==> config.mk <==
export PLATFORM = ihp-sg13g2
export DESIGN_NAME = bbpd_vote
export DESIGN_NICKNAME = d
export VERILOG_FILES = /design/src/rtl/bbpd_vote.sv
export SDC_FILE = /design/constraint.sdc
export NUM_CORES = 1
export LEC_CHECK = 0
export BUFFER_PORTS_ARGS = -buffer_cell sg13g2_buf_2
export CELL_PAD_IN_SITES_DETAIL_PLACEMENT = 1
export CELL_PAD_IN_SITES_GLOBAL_PLACEMENT = 1
export CORE_MARGIN = 18
export CORE_UTILIZATION = 42
export DETAILED_ROUTE_END_ITERATION = 8
export PLACE_DENSITY_LB_ADDON = 0.15
export SYNTH_ARGS = -nofsm -noshare
export SYNTH_HDL_FRONTEND = slang
export SYNTH_SLANG_ARGS = --single-unit
==> constraint.sdc <==
create_clock -name CLK -period 2 [get_ports CLK]
set_clock_uncertainty 0.2 [all_clocks]
set_input_delay 0.3 -clock CLK [delete_from_list [all_inputs] [get_ports CLK]]
set_output_delay 0.3 -clock CLK [all_outputs]
set_load 0.01 [all_outputs]
==> src/rtl/bbpd_vote.sv <==
// Bang-bang (Alexander) phase detector with a majority vote over VOTE_WORDS words.
// Emits a one-cycle phe strobe per window: 01 advance, 11 retard, 00 no decision.
module bbpd_vote #(
    parameter int WIDTH      = 10,
    parameter int VOTE_WORDS = 4,
    parameter int THRESH     = 0
) (
    input  logic             CLK,
    input  logic             RST,
    input  logic             in_valid,
    input  logic [WIDTH-1:0] data_s,
    input  logic [WIDTH-1:0] edge_s,
    output logic [1:0]       phe,
    output logic             phe_valid
);

    localparam int PW = $clog2(WIDTH + 1);
    localparam int AW = $clog2(VOTE_WORDS * WIDTH + 1);
    localparam int CW = (VOTE_WORDS > 1) ? $clog2(VOTE_WORDS) : 1;

    logic             prev_ok;
    logic             prev_bit;
    logic [WIDTH-1:0] d0;
    logic [WIDTH-1:0] trans;
    logic [WIDTH-1:0] mask;
    logic [WIDTH-1:0] up_f;
    logic [WIDTH-1:0] dn_f;
    logic [PW-1:0]    up_cnt;
    logic [PW-1:0]    dn_cnt;

    logic             s1_valid;
    logic [PW-1:0]    up_pop;
    logic [PW-1:0]    dn_pop;

    logic [AW-1:0]    up_acc;
    logic [AW-1:0]    dn_acc;
    logic [CW-1:0]    word_cnt;
    logic [AW-1:0]    up_sum;
    logic [AW-1:0]    dn_sum;
    logic signed [AW:0] diff;
    int               diff_x;
    logic             last;
    logic [1:0]       phe_n;

    // Bit 0 compares against the last bit of the previous accepted word.
    always_comb begin
        d0    = {data_s[WIDTH-2:0], prev_bit};
        trans = d0 ^ data_s;
        mask  = {{(WIDTH-1){1'b1}}, prev_ok};
        up_f  = trans & ~(edge_s ^ d0) & mask;
        dn_f  = trans & ~(edge_s ^ data_s) & mask;
    end

    always_comb begin
        up_cnt = '0;
        dn_cnt = '0;
        for (int i = 0; i < WIDTH; i++) begin
            up_cnt = up_cnt + PW'(up_f[i]);
            dn_cnt = dn_cnt + PW'(dn_f[i]);
        end
    end

    always_ff @(posedge CLK) begin
        if (RST) begin
            prev_ok  <= 1'b0;
            prev_bit <= 1'b0;
        end else if (in_valid) begin
            prev_ok  <= 1'b1;
            prev_bit <= data_s[WIDTH-1];
        end
    end

    always_ff @(posedge CLK) begin
        if (RST) begin
            s1_valid <= 1'b0;
            up_pop   <= '0;
            dn_pop   <= '0;
        end else begin
            s1_valid <= in_valid;
            up_pop   <= up_cnt;
            dn_pop   <= dn_cnt;
        end
    end

    always_comb begin
        up_sum = up_acc + AW'(up_pop);
        dn_sum = dn_acc + AW'(dn_pop);
        diff   = $signed({1'b0, up_sum}) - $signed({1'b0, dn_sum});
        diff_x = int'(diff);
        last   = s1_valid && (word_cnt == CW'(VOTE_WORDS - 1));
        phe_n  = 2'b00;
        if (diff_x > THRESH) begin
            phe_n = 2'b01;
        end else if (diff_x < -THRESH) begin
            phe_n = 2'b11;
        end
    end

    always_ff @(posedge CLK) begin
        if (RST) begin
            up_acc    <= '0;
            dn_acc    <= '0;
            word_cnt  <= '0;
            phe       <= 2'b00;
            phe_valid <= 1'b0;
        end else begin
            phe       <= 2'b00;
            phe_valid <= 1'b0;
            if (last) begin
                up_acc    <= '0;
                dn_acc    <= '0;
                word_cnt  <= '0;
                phe       <= phe_n;
                phe_valid <= 1'b1;
            end else if (s1_valid) begin
                up_acc    <= up_sum;
                dn_acc    <= dn_sum;
                word_cnt  <= word_cnt + CW'(1);
            end
        end
    end

endmodule

== Word-level counts from Yosys, hierarchy flattened ==
Index checks and enable logic that the tools add are counted.

* Bits in registers: 28
* Bits of input ports: 23
* Output and inout port bits: 3
* Word-level logic and storage cells: 53

* $add $sub $neg: 22
* $lt $le $gt $ge: 2
* Equality and inequality tests: 1
* Multiplexer cells: 3
* Bitwise logic cells: 10
* Reductions and logical operators: 4

{| class="wikitable"
|+ Operator list
! cell !! count
|-
| $add 4x1->4 || 12
|-
| $and 10x10->10 || 4
|-
| $xor 10x10->10 || 3
|-
| $not 10->10 || 2
|-
| $add 6x4->6 || 2
|-
| $add 3x1->4 || 2
|-
| $gt 7x1->1 const B || 1
|-
| $lt 7x1->1 const B || 1
|-
| $sub 6x6->7 || 1
|-
| $add 2x1->3 || 2
|-
| $add 1x1->2 || 2
|-
| $reduce_or 2->1 || 2
|-
| $reduce_or 3->1 || 1
|-
| $add 2x1->2 const B || 1
|-
| $eq 2x2->1 const B || 1
|-
| $mux 1 || 2
|-
| $mux 2 || 1
|-
| $logic_and 1x1->1 || 1
|-
| $not 1->1 || 1
|}

== Logic depth before layout (Yosys ltp) ==
Gate-level depths: netlist of run 1.

* Depth in word-level cells: 13
* Mapped depth: 11
* Depth with buffers taken out: 10

== Worst setup path after synthesis of run 1 ==
OpenSTA, ideal clock, no wires.

* Path type: in2reg
* Start: in data_s[0]
* End: reg dn_pop[3]
* Setup time: 116 ps
* Data arrival time: 1606 ps
* Slack: 78 ps
* Stages: 11
* Path through: buf_8 and2_1 a22oi_1 a221oi_1 xor2_1 or3_1 and3_1 o21ai_1 a22oi_1 o21ai_1 and2_1

* Word-level cells in the longest chain between the ends: 13

{| class="wikitable"
|+ Ends and longest elaborated chain
! element !! line !! RTL
|-
| from (decl) || 11 || <nowiki>input logic [WIDTH-1:0] data_s,</nowiki>
|-
| $xor 10x10->10 || 51 || <nowiki>dn_f = trans & ~(edge_s ^ data_s) & mask;</nowiki>
|-
| $not 10->10 || 51 ||
|-
| $and 10x10->10 (*) (2 in series) || 51 ||
|-
| $add 1x1->2 (*) || 59 || <nowiki>dn_cnt = dn_cnt + PW'(dn_f[i]);</nowiki>
|-
| $add 2x1->3 (*) || 59 ||
|-
| $add 3x1->4 (*) || 59 ||
|-
| $add 4x1->4 (*) (6 in series) || 59 ||
|-
| to (signal assigned) || 81 || <nowiki>dn_pop <= dn_cnt;</nowiki>
|-
| to (decl) || 33 || <nowiki>logic [PW-1:0] dn_pop;</nowiki>
|}

Every way passes the cells marked *; elsewhere a longest branch is shown, timed or not.
A chain may end at the register's enable or synchronous reset.

== Worst setup path after layout of run 1 ==
* Start: reg prev_ok
* End: reg dn_pop[2]

* Word-level cells in the longest chain between the ends: 10

{| class="wikitable"
|+ Ends and longest elaborated chain
! element !! line !! RTL
|-
| from (decl) || 21 || <nowiki>logic prev_ok;</nowiki>
|-
| from (signal assigned) || 65 || <nowiki>prev_ok <= 1'b0;</nowiki>
|-
| from (signal assigned) || 68 || <nowiki>prev_ok <= 1'b1;</nowiki>
|-
| $and 10x10->10 || 51 ||
|-
| $add 1x1->2 || 59 ||
|-
| $add 2x1->3 || 59 ||
|-
| $add 3x1->4 || 59 ||
|-
| $add 4x1->4 (6 in series) || 59 ||
|}

No other way between the ends.

==> results.md, run 1 <==
* Outcome: complete, no violations
* Final WL at a little over 9 mm
* Pwr Density at ~300 mW/mm²
* Max-fanout violation count at 0
* Layout cell share with drive strength beyond 1 at around an eighth
* Leakage dissipation at approximately 280 nW
* Register clock-pin slew on the reported worst setup and hold paths at approximately 0.040 ns
* Fin crit period at a little under 2 ns
* Worst hold path class: input pin to flop
* Arr. time, crit path at ~1.8 ns
* Die ar. at a little under 0.02 mm²
* Slowest cell on the critical path: dfrbpq_2
* CP Max Fanout at 4
* Net Sw Power at 0.447 mW
* Antenna Cells at 0
* Hold_ws at approximately 0.071 ns
* XOR/XNOR share of the synthesized area at 16.2%
* Final period utilization at 97.5%
* Placement Rows at 27
* #FFs+latches synth at 28
* Port Buffers at 25
* Storage cell area at around 0.0014 mm²
* Crit path max-delay family: compound AO/OA/AOI/OAI gates
* Maximum resistive drop on vdd at 2.88 mV
* Simple logic cell fraction of the synthesized area at 32.1%
* Syn Inst Count at roughly 340
* TritonCTS Buffers at 5
* Antenna violation net count after detailed routing at 0
* Initial Util at 42.8%
* Via Count at 2,446
* Mapped cell area at 0.00449 mm²
* Largest family of logic cells by synthesized area: simple AND/OR/NAND/NOR gates
* Height of the chip at about 140 µm
* Clock root cell: buf_4
* First-pass GRT wire length at about 15 mm
* # setup viols final at 0
* Total clock sinks at 28
* Fill cell count at approximately 800
* Detailed Routing Iterations Pass 1 at 4
* Vias in the first global route at 2,547
* Area of the multi-input gates at roughly 0.0030 mm²
* Register area share after synthesis at roughly 31%
* CP max stage delay at 0.20 ns
* Die width at 139 µm
* RSZ-0062 raised after global routing: yes
* Synth area leader: dfrbpq_1
* Metal2 Routed Length at approximately 6 mm
* H-tree depth at 2
* Most used DFF post-synth: dfrbpq_1
* F_max at 513 MHz
* Worst setup SP type: flop
* Non-Filler Instances at roughly 460
* Mux cell area share after synthesis at 3.68%
* GRT Residual Overflow at 0
* Compound-gate portion of the synthesized area at 14.4%
* Final RePlAce weighted congestion at 0.537
* Nets at just under 500
* Clock power share at around an eighth
* Seq pwr share at a little over half
* Net Sw Frac at a little over a quarter
* Area Overhead vs Synth at 23.2%
* Most frequent cell after synthesis: nor2_1
* Critical path class: flop to flop
* Synth top cells by count: nor2_1 (55), xnor2_1 (38), nor2b_1 (29)
* Fin util at between 50 and 60%
* Placed Cells incl. Taps at roughly 440
* Power Internal at about 1.2 mW
* Area share of the largest cell type after synthesis at 30.6%
* Syn Area/Cell at roughly 13 µm²
* Synth area leaders: dfrbpq_1 (31%), xnor2_1 (12%), nor2_1 (8.9%)
* Largest net degree at the start of global routing at 9
* Actual slew at the worst max-slew pin at between 0.2 and 0.3 ns
* Clk Latency, worst-skew pair at ~0.20 ns
* DR WL/cell at 20.1 µm
* Core box area at between 0.01 and 0.015 mm²
* Logic pwr share at a little over a third
* Crit-path cells: nor2b_2, a22oi_1, a221oi_1, buf_2, xor2_1, buf_2, nor2_1, o21ai_1, nand3_1, a22oi_1, o21ai_1, nor4_1
* YS warnings at 1
* Clock Path Buffers at 2
* Metal4 WL post-DR at 22 µm
* Critical path capture point type: flop
* Number of remaining DRC errors at 0
* Hold Fails Final Rpt at 0
* Max transition margin at a little under 90%
* GRT Resource Usage Total at approximately 6.5%
* Initial drt markers at 113
* Netlist cell types at 32
* Buf/Inv on CP at 2
* Detailed-placement wirelength estimate at ~7.7 mm
* Slew Limit Fails at 0
* CTS tree: built
* CP required at approximately 1.9 ns
* Max Cap Viol at 0
* Vias per cell at roughly 5.3
* Tap cell count at 0
* Initial antenna violation count at 0
* # IOs at 26
* Metal3 wire length at ~3.2 mm
## timing repair
item / in CTS / in global routing
endpoints found under the setup margin: 2 / 6
hold buffers: 0 / 0
pin swaps: 0 / 24
resized for setup: 2 / 19
setup buffers: 0 / 10
## flip-flops by register name, summed over array words and instances, names as in the netlist, 2 cells and up
register / cells
dn_acc: 6
dn_pop: 4
phe: 2
up_acc: 6
up_pop: 4
word_cnt: 2
## metal layers
metal   share of wire, %  vias to the layer above  GRT usage (%)
Metal4              0.24                        0              0
Metal2                65                     1058           19.2
Metal3                35                        8           8.40
Metal5                 0                        -              0
Metal1                 -                     1380              -
## metrics by stage
stage	total power, mW	setup TNS [ns]	worst slack, ns	instance area (µm²)
5_1_grt	1.74	-0.199	-0.0915	5530
3_5_place_dp	1.42	-0.681	-0.171	5270
6_report	1.65	0	0.0510	5530
2_1_floorplan	1.25	0	0.0781	4680
4_1_cts	1.62	0	0.0248	5360
3_3_place_gp	1.39	-0.281	-0.0849	5270
## placed cells by master (no fill, tap or decap), types with 5 or more instances in the layout
cell	Yosys	routed
buf_1	4	64
xor2_1	12	12
nor2b_1	29	25
tiehi	1	28
nor2_1	55	55
xnor2_1	38	38
nand2_1	28	28
mux2_1	8	7
o21ai_1	19	19
nand2b_1	15	15
nand3_1	6	6
dfrbpq_1	28	26
inv_1	7	7
a21oi_1	25	23
buf_4	1	5
and2_1	10	10
a22oi_1	14	14
buf_2	0	31
## cells by family after synthesis
group,count (synthesis)
other,1
xor gates and xnor gates,50
AOI/OAI and AO/OA,65
muxes,9
DFF,28
buffers and inverters,14
and+or+nand+nor,169
## power groups by stage
stage	clock (mW)	combinational, mW	sequential [mW]
floorplan	0	0.395	0.857
global placement	0	0.528	0.863
detailed placement	0	0.553	0.865
CTS	0.212	0.557	0.855
global route	0.229	0.653	0.860
finish	0.202	0.589	0.856
## final cells by class
class                   count  share of cell area [%]
clock buffers               5                    1.31
inverters                   7                   0.689
repair buffers             97                    14.3
flip-flops and latches     28                    24.9
multi-input cells         293                    55.1
tie cells                  28                    3.68
## worst paths after layout
check | from | end | slack, ns | cells past startpoint
setup / recovery | prev_ok | dn_pop[2] | 0.05 | 12
hold / removal | RST | prev_bit | 0.07 | 2
setup reg to reg | prev_ok | dn_pop[2] | 0.05 | 12
hold reg to reg | prev_ok | prev_ok | 0.12 | 2
Power figures use the tool's default switching activity.
==> run 2, diff against run 1 <==
--- a/config.mk
+++ b/config.mk
@@ -8,10 +8,12 @@
 export BUFFER_PORTS_ARGS = -buffer_cell sg13g2_buf_2
 export CELL_PAD_IN_SITES_DETAIL_PLACEMENT = 1
 export CELL_PAD_IN_SITES_GLOBAL_PLACEMENT = 1
+export CORE_ASPECT_RATIO = 2
 export CORE_MARGIN = 18
-export CORE_UTILIZATION = 42
+export CORE_UTILIZATION = 47
 export DETAILED_ROUTE_END_ITERATION = 8
 export PLACE_DENSITY_LB_ADDON = 0.15
+export SKIP_CTS_REPAIR_TIMING = 1
 export SYNTH_ARGS = -nofsm -noshare
 export SYNTH_HDL_FRONTEND = slang
 export SYNTH_SLANG_ARGS = --single-unit
==> constraint.sdc (replaced) <==
create_clock -name CLK -period 2.2 [get_ports CLK]
set_clock_uncertainty 0.2 [all_clocks]
set_input_delay 0.33 -clock CLK [delete_from_list [all_inputs] [get_ports CLK]]
set_output_delay 0.33 -clock CLK [all_outputs]
set_load 0.01 [all_outputs]
==> run 2 against run 1 <==
  * Core utilization up 1.3 points
  * Critical path depth down 1
  * Non-clock buffer count down 53
  * Register-to-register slack better by 0.12 ns
  * Routed wire length down 6.0%
  * Clock-buffer cell count unchanged
  * Sequential share of layout area up 2.3 points
  * Setup slack better by 0.077 ns
  * Power down 13%
  * Via count down 4.8%
  * Critical path type is now input pin to flop
  * Largest power group unchanged
==> results.md, run 2 (synthesis gave the netlist of run 1 again) <==
* Outcome: complete, no violations (unchanged)
* GRT Residual Overflow at 0 (unchanged)
* Clk Latency, worst-skew pair at 0.20 ns (about the same)
* Clock root cell: buf_4 (unchanged)
* Slew Limit Fails at 0 (unchanged)
* Worst setup SP type: input pin (was flop)
* Arr. time, crit path at 1.96 ns (was 1.80 ns)
* DP Area at 0.00494 mm² (was 0.00527 mm²)
* Antenna violation net count after detailed routing at 0 (unchanged)
* Initial drt markers at 101 (was 113)
* Fin Setup TNS at 0 ns (unchanged)
* Maximum resistive drop on vdd at 1.72 mV (was 2.88 mV)
* Vias in the first global route at 2,242 (was 2,547)
* Design area at 0.00505 mm² (was 0.00553 mm²)
* Height of the chip at 174 µm (was 139 µm)
* Core box area at 0.00934 mm² (was 0.0105 mm²)
* Port Buffers at 25 (unchanged)
* Vias per cell at 5.75 (was 5.34)
* TritonCTS Buffers at 5 (unchanged)
* Fin crit period at 2.07 ns
* Total clock sinks at 28 (unchanged)
* Detailed Routing Iterations Pass 1 at 4 (unchanged)
* CP required at 2.09 ns (was 1.85 ns)
* Crit path max-delay family: compound AO/OA/AOI/OAI gates (unchanged)
* Design Power at 1.44 mW (was 1.65 mW)
* Register clock-pin slew on the reported worst setup and hold paths at 0.05 ns (was 0.04 ns)
* CTS tree: built (unchanged)
* RSZ-0062 raised after global routing: yes (unchanged)
* Die ar. at 0.0183 mm² (was 0.0194 mm²)
* CP max stage delay at 0.26 ns (was 0.20 ns)
* H-tree depth at 2 (unchanged)
* Leakage dissipation at 245 nW (was 282 nW)
* Detailed-placement wirelength estimate at 7.35 mm (was 7.71 mm)
* Die width at 105 µm (was 139 µm)
* CP Max Fanout at 6 (was 4)
* Area Overhead vs Synth at 12.6% (was 23.2%)
* Fill cell count at 710 (was 797)
* Tap cell count at 0 (unchanged)
* Worst hold path class: input pin to flop (unchanged)
* Leading cell types in the layout, fill and taps excluded: nor2_1 (55), xnor2_1 (38), nor2b_1 (29), nand2_1 (28), tiehi (28) (was buf_1 (64), nor2_1 (55), xnor2_1 (38), buf_2 (31))
* First-pass GRT wire length at 14.0 mm (was 15.0 mm)
* Antenna Cells at 0 (unchanged)
* Pwr Density at 285 mW/mm² (was 298 mW/mm²)
* Buf/Inv on CP at 1 (was 2)
* Max-fanout violation count at 0 (unchanged)
* Biggest regs: dn_acc (6), up_acc (6) (unchanged)
* Clock Path Buffers at 2 (unchanged)
* Final period utilization at between 90% and 100%
* Worst R2R Path Depth at 13 (was 12)
* Final RePlAce weighted congestion at 0.497 (was 0.537)
* # IOs at 26 (unchanged)
* Initial Util at 48.0% (was 42.8%)
* Area of the multi-input gates at 0.00300 mm² (was 0.00304 mm²)
* Number of remaining DRC errors at 0 (unchanged)
* Critical path class: input pin to flop (was flop to flop)
* # setup viols final at 0 (unchanged)
* F_max at a little under 500 MHz
* Initial antenna violation count at 0 (unchanged)
* Final WL at 8.65 mm (was 9.21 mm)
* Max transition margin at 86.3% (was 89.2%)
* Hold Fails Final Rpt at 0 (unchanged)
* Crit-path cells: buf_2, nor2b_1, a22oi_1, xnor2_1, mux2_1, or3_1, and3_1, o21ai_1, a22oi_1, o21ai_1, and2_1 (was nor2b_2, a22oi_1, a221oi_1, buf_2, xor2_1, buf_2, nor2_1, o21ai_1, nand3_1, a22oi_1, o21ai_1, nor4_1)
* CP Depth at 11 (was 12)
* DR WL/cell at 21.4 µm (was 20.1 µm)
* GRT Resource Usage Total at 6.90% (was 6.54%)
* Placement Rows at 36 (was 27)
* Layout cell share with drive strength beyond 1 at 9.88% (was 12.7%)
* WHS Path Cells at 2 (unchanged)
* Nets at 430 (was 483)
* Via Count at 2,329 (was 2,446)
* Actual slew at the worst max-slew pin at 0.344 ns (was 0.271 ns)
* Most common cell after layout, fill and taps aside: nor2_1 (was buf_1)
* Largest net degree at the start of global routing at 9 (unchanged)
* Storage cell area at 0.00137 mm² (was 0.00138 mm²)
* Critical path capture point type: flop (unchanged)
* Slowest cell on the critical path: mux2_1 (was dfrbpq_2)
* Max Cap Viol at 0 (unchanged)
[run 2: cell types whose count changed in the layout (fill, tap and decap cells not counted), moves of 2 or more]
cell,delta
a21oi_1,+2
a21oi_2,-2
buf_1,-46
buf_2,-5
buf_8,-2
nor2b_1,+4
nor2b_2,-4
nor4_1,+2
nor4_2,-2
[run 2: area by class of cell]
type                       count  area share, %
clock buffer                   5           1.44
timing repair buffer          44           7.26
inverter                       7          0.755
tie                           28           4.02
multi-input combinational    293           59.3
sequential                    28           27.2
[run 2: routing by layer]
metal	vias up	global-route usage (%)	wire length [µm]
Metal5	-	0	0
Metal2	1008	22.9	5890
Metal4	0	0	232
Metal3	49	6.63	2530
Metal1	1272	-	-
[run 2: per-stage QoR]
| stage | hold WS, ns | util, % | worst slack [ns] | std cells |
|---|---|---|---|---|
| after floorplan | 0.0991 | - | 0.248 | 363 |
| after CTS | 0.0902 | 53.7 | 0.112 | 403 |
| after global placement | 0.123 | 52.9 | 0.0252 | 398 |
| after global routing | 0.0935 | 54.1 | -0.0284 | 405 |
| final | 0.0940 | 54.1 | 0.128 | 405 |
| after detailed placement | 0.126 | 52.9 | -0.0996 | 398 |
[run 2: report_power, final]
part           internal (mW)  switching (mW)  total (mW)
registers              0.749          0.0286       0.777
logic                  0.215           0.258       0.473
clock network         0.0841           0.105       0.190
total                   1.05           0.392        1.44
[run 2: path summary, 6_finish.rpt]
path | startpoint | end | slack (ns)
worst max-delay path | data_s[8] | dn_pop[3] | 0.13
worst min-delay path | RST | s1_valid | 0.09
worst max register to register | prev_ok | dn_pop[3] | 0.17
worst min register to register | s1_valid | phe_valid | 0.13
==> run 3, diff against run 2 <==
--- a/config.mk
+++ b/config.mk
@@ -10,7 +10,7 @@
 export CELL_PAD_IN_SITES_GLOBAL_PLACEMENT = 1
 export CORE_ASPECT_RATIO = 2
 export CORE_MARGIN = 18
-export CORE_UTILIZATION = 47
+export CORE_UTILIZATION = 42
 export DETAILED_ROUTE_END_ITERATION = 8
 export PLACE_DENSITY_LB_ADDON = 0.15
 export SKIP_CTS_REPAIR_TIMING = 1
==> constraint.sdc (replaced) <==
create_clock -name CLK -period 1.82 [get_ports CLK]
set_clock_uncertainty 0.2 [all_clocks]
set_input_delay 0.273 -clock CLK [delete_from_list [all_inputs] [get_ports CLK]]
set_output_delay 0.273 -clock CLK [all_outputs]
set_load 0.01 [all_outputs]
==> run 3 against run 2 <==
  * The flow now finishes with violations (negative setup slack)
  * Power grew 36%
  * Largest power group unchanged
  * Via count grew 11%
  * Core utilization grew 1.3 points
  * Setup slack lost 0.27 ns
  * Sequential share of layout area shrank 3.3 points
  * Die area grew 8.6%
  * Global-route usage shrank 0.40 points
==> results.md, run 3 (synthesis gave the netlist of run 1 again) <==
* Outcome: complete, but fails checks (was complete, no violations)
* Failing checks: negative setup slack
* PnR worst setup slack at -0.146 ns (was 0.128 ns)
* Net Sw Frac at 26.7% (was 27.2%)
* Initial antenna violation count at 0 (unchanged)
* Logic pwr share at 34.5% (was 32.9%)
* Max-fanout violation count at 0 (unchanged)
* Fin util at 55.4% (was 54.1%)
* Slew Limit Fails at 0 (unchanged)
* Worst setup SP type: input pin (unchanged)
* CP required at 1.62 ns (was 2.09 ns)
* Initial Util at 43.1% (was 48.0%)
* CP Max Fanout at 6 (unchanged)
* H-tree depth at 2 (unchanged)
* Layout cell share with drive strength beyond 1 at 12.2% (was 9.88%)
* Antenna violation net count after detailed routing at 0 (unchanged)
* # setup viols final at 7 (was 0)
* Port Buffers at 25 (unchanged)
* Height of the chip at 182 µm (was 174 µm)
* TritonCTS Buffers at 5 (unchanged)
* Register clock-pin slew on the reported worst setup and hold paths at 0.03 ns (was 0.05 ns)
* Clk Latency, worst-skew pair at 0.14 ns (was 0.20 ns)
* Final RePlAce weighted congestion at 0.503 (was 0.497)
* GRT Resource Usage Total at 6.50% (was 6.90%)
* Biggest regs: dn_acc (6), up_acc (6) (unchanged)
* CTS tree: built (unchanged)
* Final WL at 9.30 mm (was 8.65 mm)
* Core box area at 0.0104 mm² (was 0.00934 mm²)
* Seq pwr share at 48.1% (was 54.0%)
* Critical path capture point type: flop (unchanged)
* Die width at 109 µm (was 105 µm)
* Max Cap Viol at 0 (unchanged)
* RSZ-0062 raised after global routing: yes (unchanged)
* Vias in the first global route at 2,520 (was 2,242)
* DR WL/cell at 19.3 µm (was 21.4 µm)
* Non-Filler Instances at 482 (was 405)
* First-pass GRT wire length at 14.9 mm (was 14.0 mm)
* Internal reg-to-reg setup slack at -0.13 ns (was 0.17 ns)
* GRT Residual Overflow at 0 (unchanged)
* Max transition margin at 89.7% (was 86.3%)
* Net Sw Power at 0.525 mW (was 0.392 mW)
* Initial drt markers at 105 (was 101)
* CP max stage delay at 0.24 ns (was 0.26 ns)
* F_max at 509 MHz
* Worst R2R Path Depth at 10 (was 13)
* Detailed Routing Iterations Pass 1 at 4 (unchanged)
* Critical path class: input pin to flop (unchanged)
* Most common cell after layout, fill and taps aside: buf_1 (was nor2_1)
* Worst R2R End: dn_pop[2] (was dn_pop[3])
* Critical Path Sink: dn_pop[2] (was dn_pop[3])
* Worst hold path class: input pin to flop (unchanged)
* Tap cell count at 0 (unchanged)
* Number of remaining DRC errors at 0 (unchanged)
* Leakage dissipation at 259 nW (was 245 nW)
* Power Internal at 1.44 mW (was 1.05 mW)
* Maximum resistive drop on vdd at 2.69 mV (was 1.72 mV)
* Fin crit period at 1.97 ns
* Antenna Cells at 0 (unchanged)
* Hold_ws at 0.0990 ns (was 0.0940 ns)
* Area Overhead vs Synth at 28.6% (was 12.6%)
* Largest net degree at the start of global routing at 9 (unchanged)
* FF-to-FF Start: prev_bit (was prev_ok)
* Via Count at 2,588 (was 2,329)
* Leading cell types in the layout, fill and taps excluded: buf_1 (87), nor2_1 (55), xnor2_1 (38), buf_2 (31) (was nor2_1 (55), xnor2_1 (38), nor2b_1 (29), nand2_1 (28), tiehi (28))
* Final period utilization at 108%
* Placed Cells incl. Taps at 468 (was 398)
* Actual slew at the worst max-slew pin at 0.258 ns (was 0.344 ns)
* Clock root cell: buf_8 (was buf_4)
* Placement Rows at 38 (was 36)
* Total clock sinks at 28 (unchanged)
* Detailed-placement wirelength estimate at 7.85 mm (was 7.35 mm)
* Nets at 507 (was 430)
* Slowest cell on the critical path: xor2_1 (was mux2_1)
* # IOs at 26 (unchanged)
* Vias per cell at 5.37 (was 5.75)
* Clock Path Buffers at 2 (unchanged)
* Pwr Density at 340 mW/mm² (was 285 mW/mm²)
* Crit-path cells: buf_2, and2_1, a22oi_1, a221oi_1, xor2_1, or3_1, and3_1, o21ai_1, a22oi_1, o21ai_1, nor4_1 (was buf_2, nor2b_1, a22oi_1, xnor2_1, mux2_1, or3_1, and3_1, o21ai_1, a22oi_1, o21ai_1, and2_1)
* Hold Fails Final Rpt at 0 (unchanged)
* Design Power at 1.96 mW (was 1.44 mW)
* Arr. time, crit path at 1.76 ns (was 1.96 ns)
* Critical path origin: data_s[0] (was data_s[8])
* Clock power share at 17.4% (was 13.2%)
* Die ar. at 0.0199 mm² (was 0.0183 mm²)
* Dpl ws at -0.300 ns (was -0.0996 ns)
run 3: power groups by stage:
stage / combinational, mW / sequential (mW) / clock [mW]
2_1_floorplan: 0.434 / 0.942 / 0
5_1_grt: 0.753 / 0.948 / 0.376
4_1_cts: 0.637 / 0.942 / 0.354
6_report: 0.677 / 0.944 / 0.342
3_3_place_gp: 0.608 / 0.948 / 0
3_5_place_dp: 0.635 / 0.950 / 0
run 3: how the worst min path moves through the flow:
stage	end	slack (ns)	start	depth (start not counted)
after floorplan	phe_valid	0.1	word_cnt[1]	2
after global placement	word_cnt[0]	0.13	word_cnt[0]	2
after detailed placement	word_cnt[0]	0.13	s1_valid	2
after CTS	s1_valid	0.09	in_valid	2
after global routing	s1_valid	0.09	in_valid	2
final	s1_valid	0.1	in_valid	2
run 3: final cells by class:
type,count,area (µm²)
fillers,806,4640
multi-input cells,293,3050
flip-flops and latches,28,1380
repair buffers,121,983
tie cells,28,203
clock buffers,5,118
inverters,7,38.1
run 3: critical path: cells and delay by family:
family | cells | cell delay (ns)
xor gates and xnor gates | 1 | 0.24
and+or+nand+nor | 4 | 0.57
AOI/OAI and AO/OA | 5 | 0.59
buffers and inverters | 1 | 0.09
run 3: metrics by stage:
step | TNS, ns | cell area, µm²
floorplan | -0.149 | 4680
global route | -1.51 | 5770
finish | -0.584 | 5770
CTS | -0.596 | 5580
detailed placement | -1.68 | 5460
global placement | -1.19 | 5460
run 3: routing by layer:
metal / GRT usage, % / vias up / part of all wire, % / routed length (µm)
Metal2: 21.1 / 1113 / 67 / 6230
Metal4: 0 / 0 / 3.6 / 337
Metal3: 6.88 / 43 / 29 / 2730
Metal1: - / 1432 / - / -
Metal5: 0 / - / 0 / 0
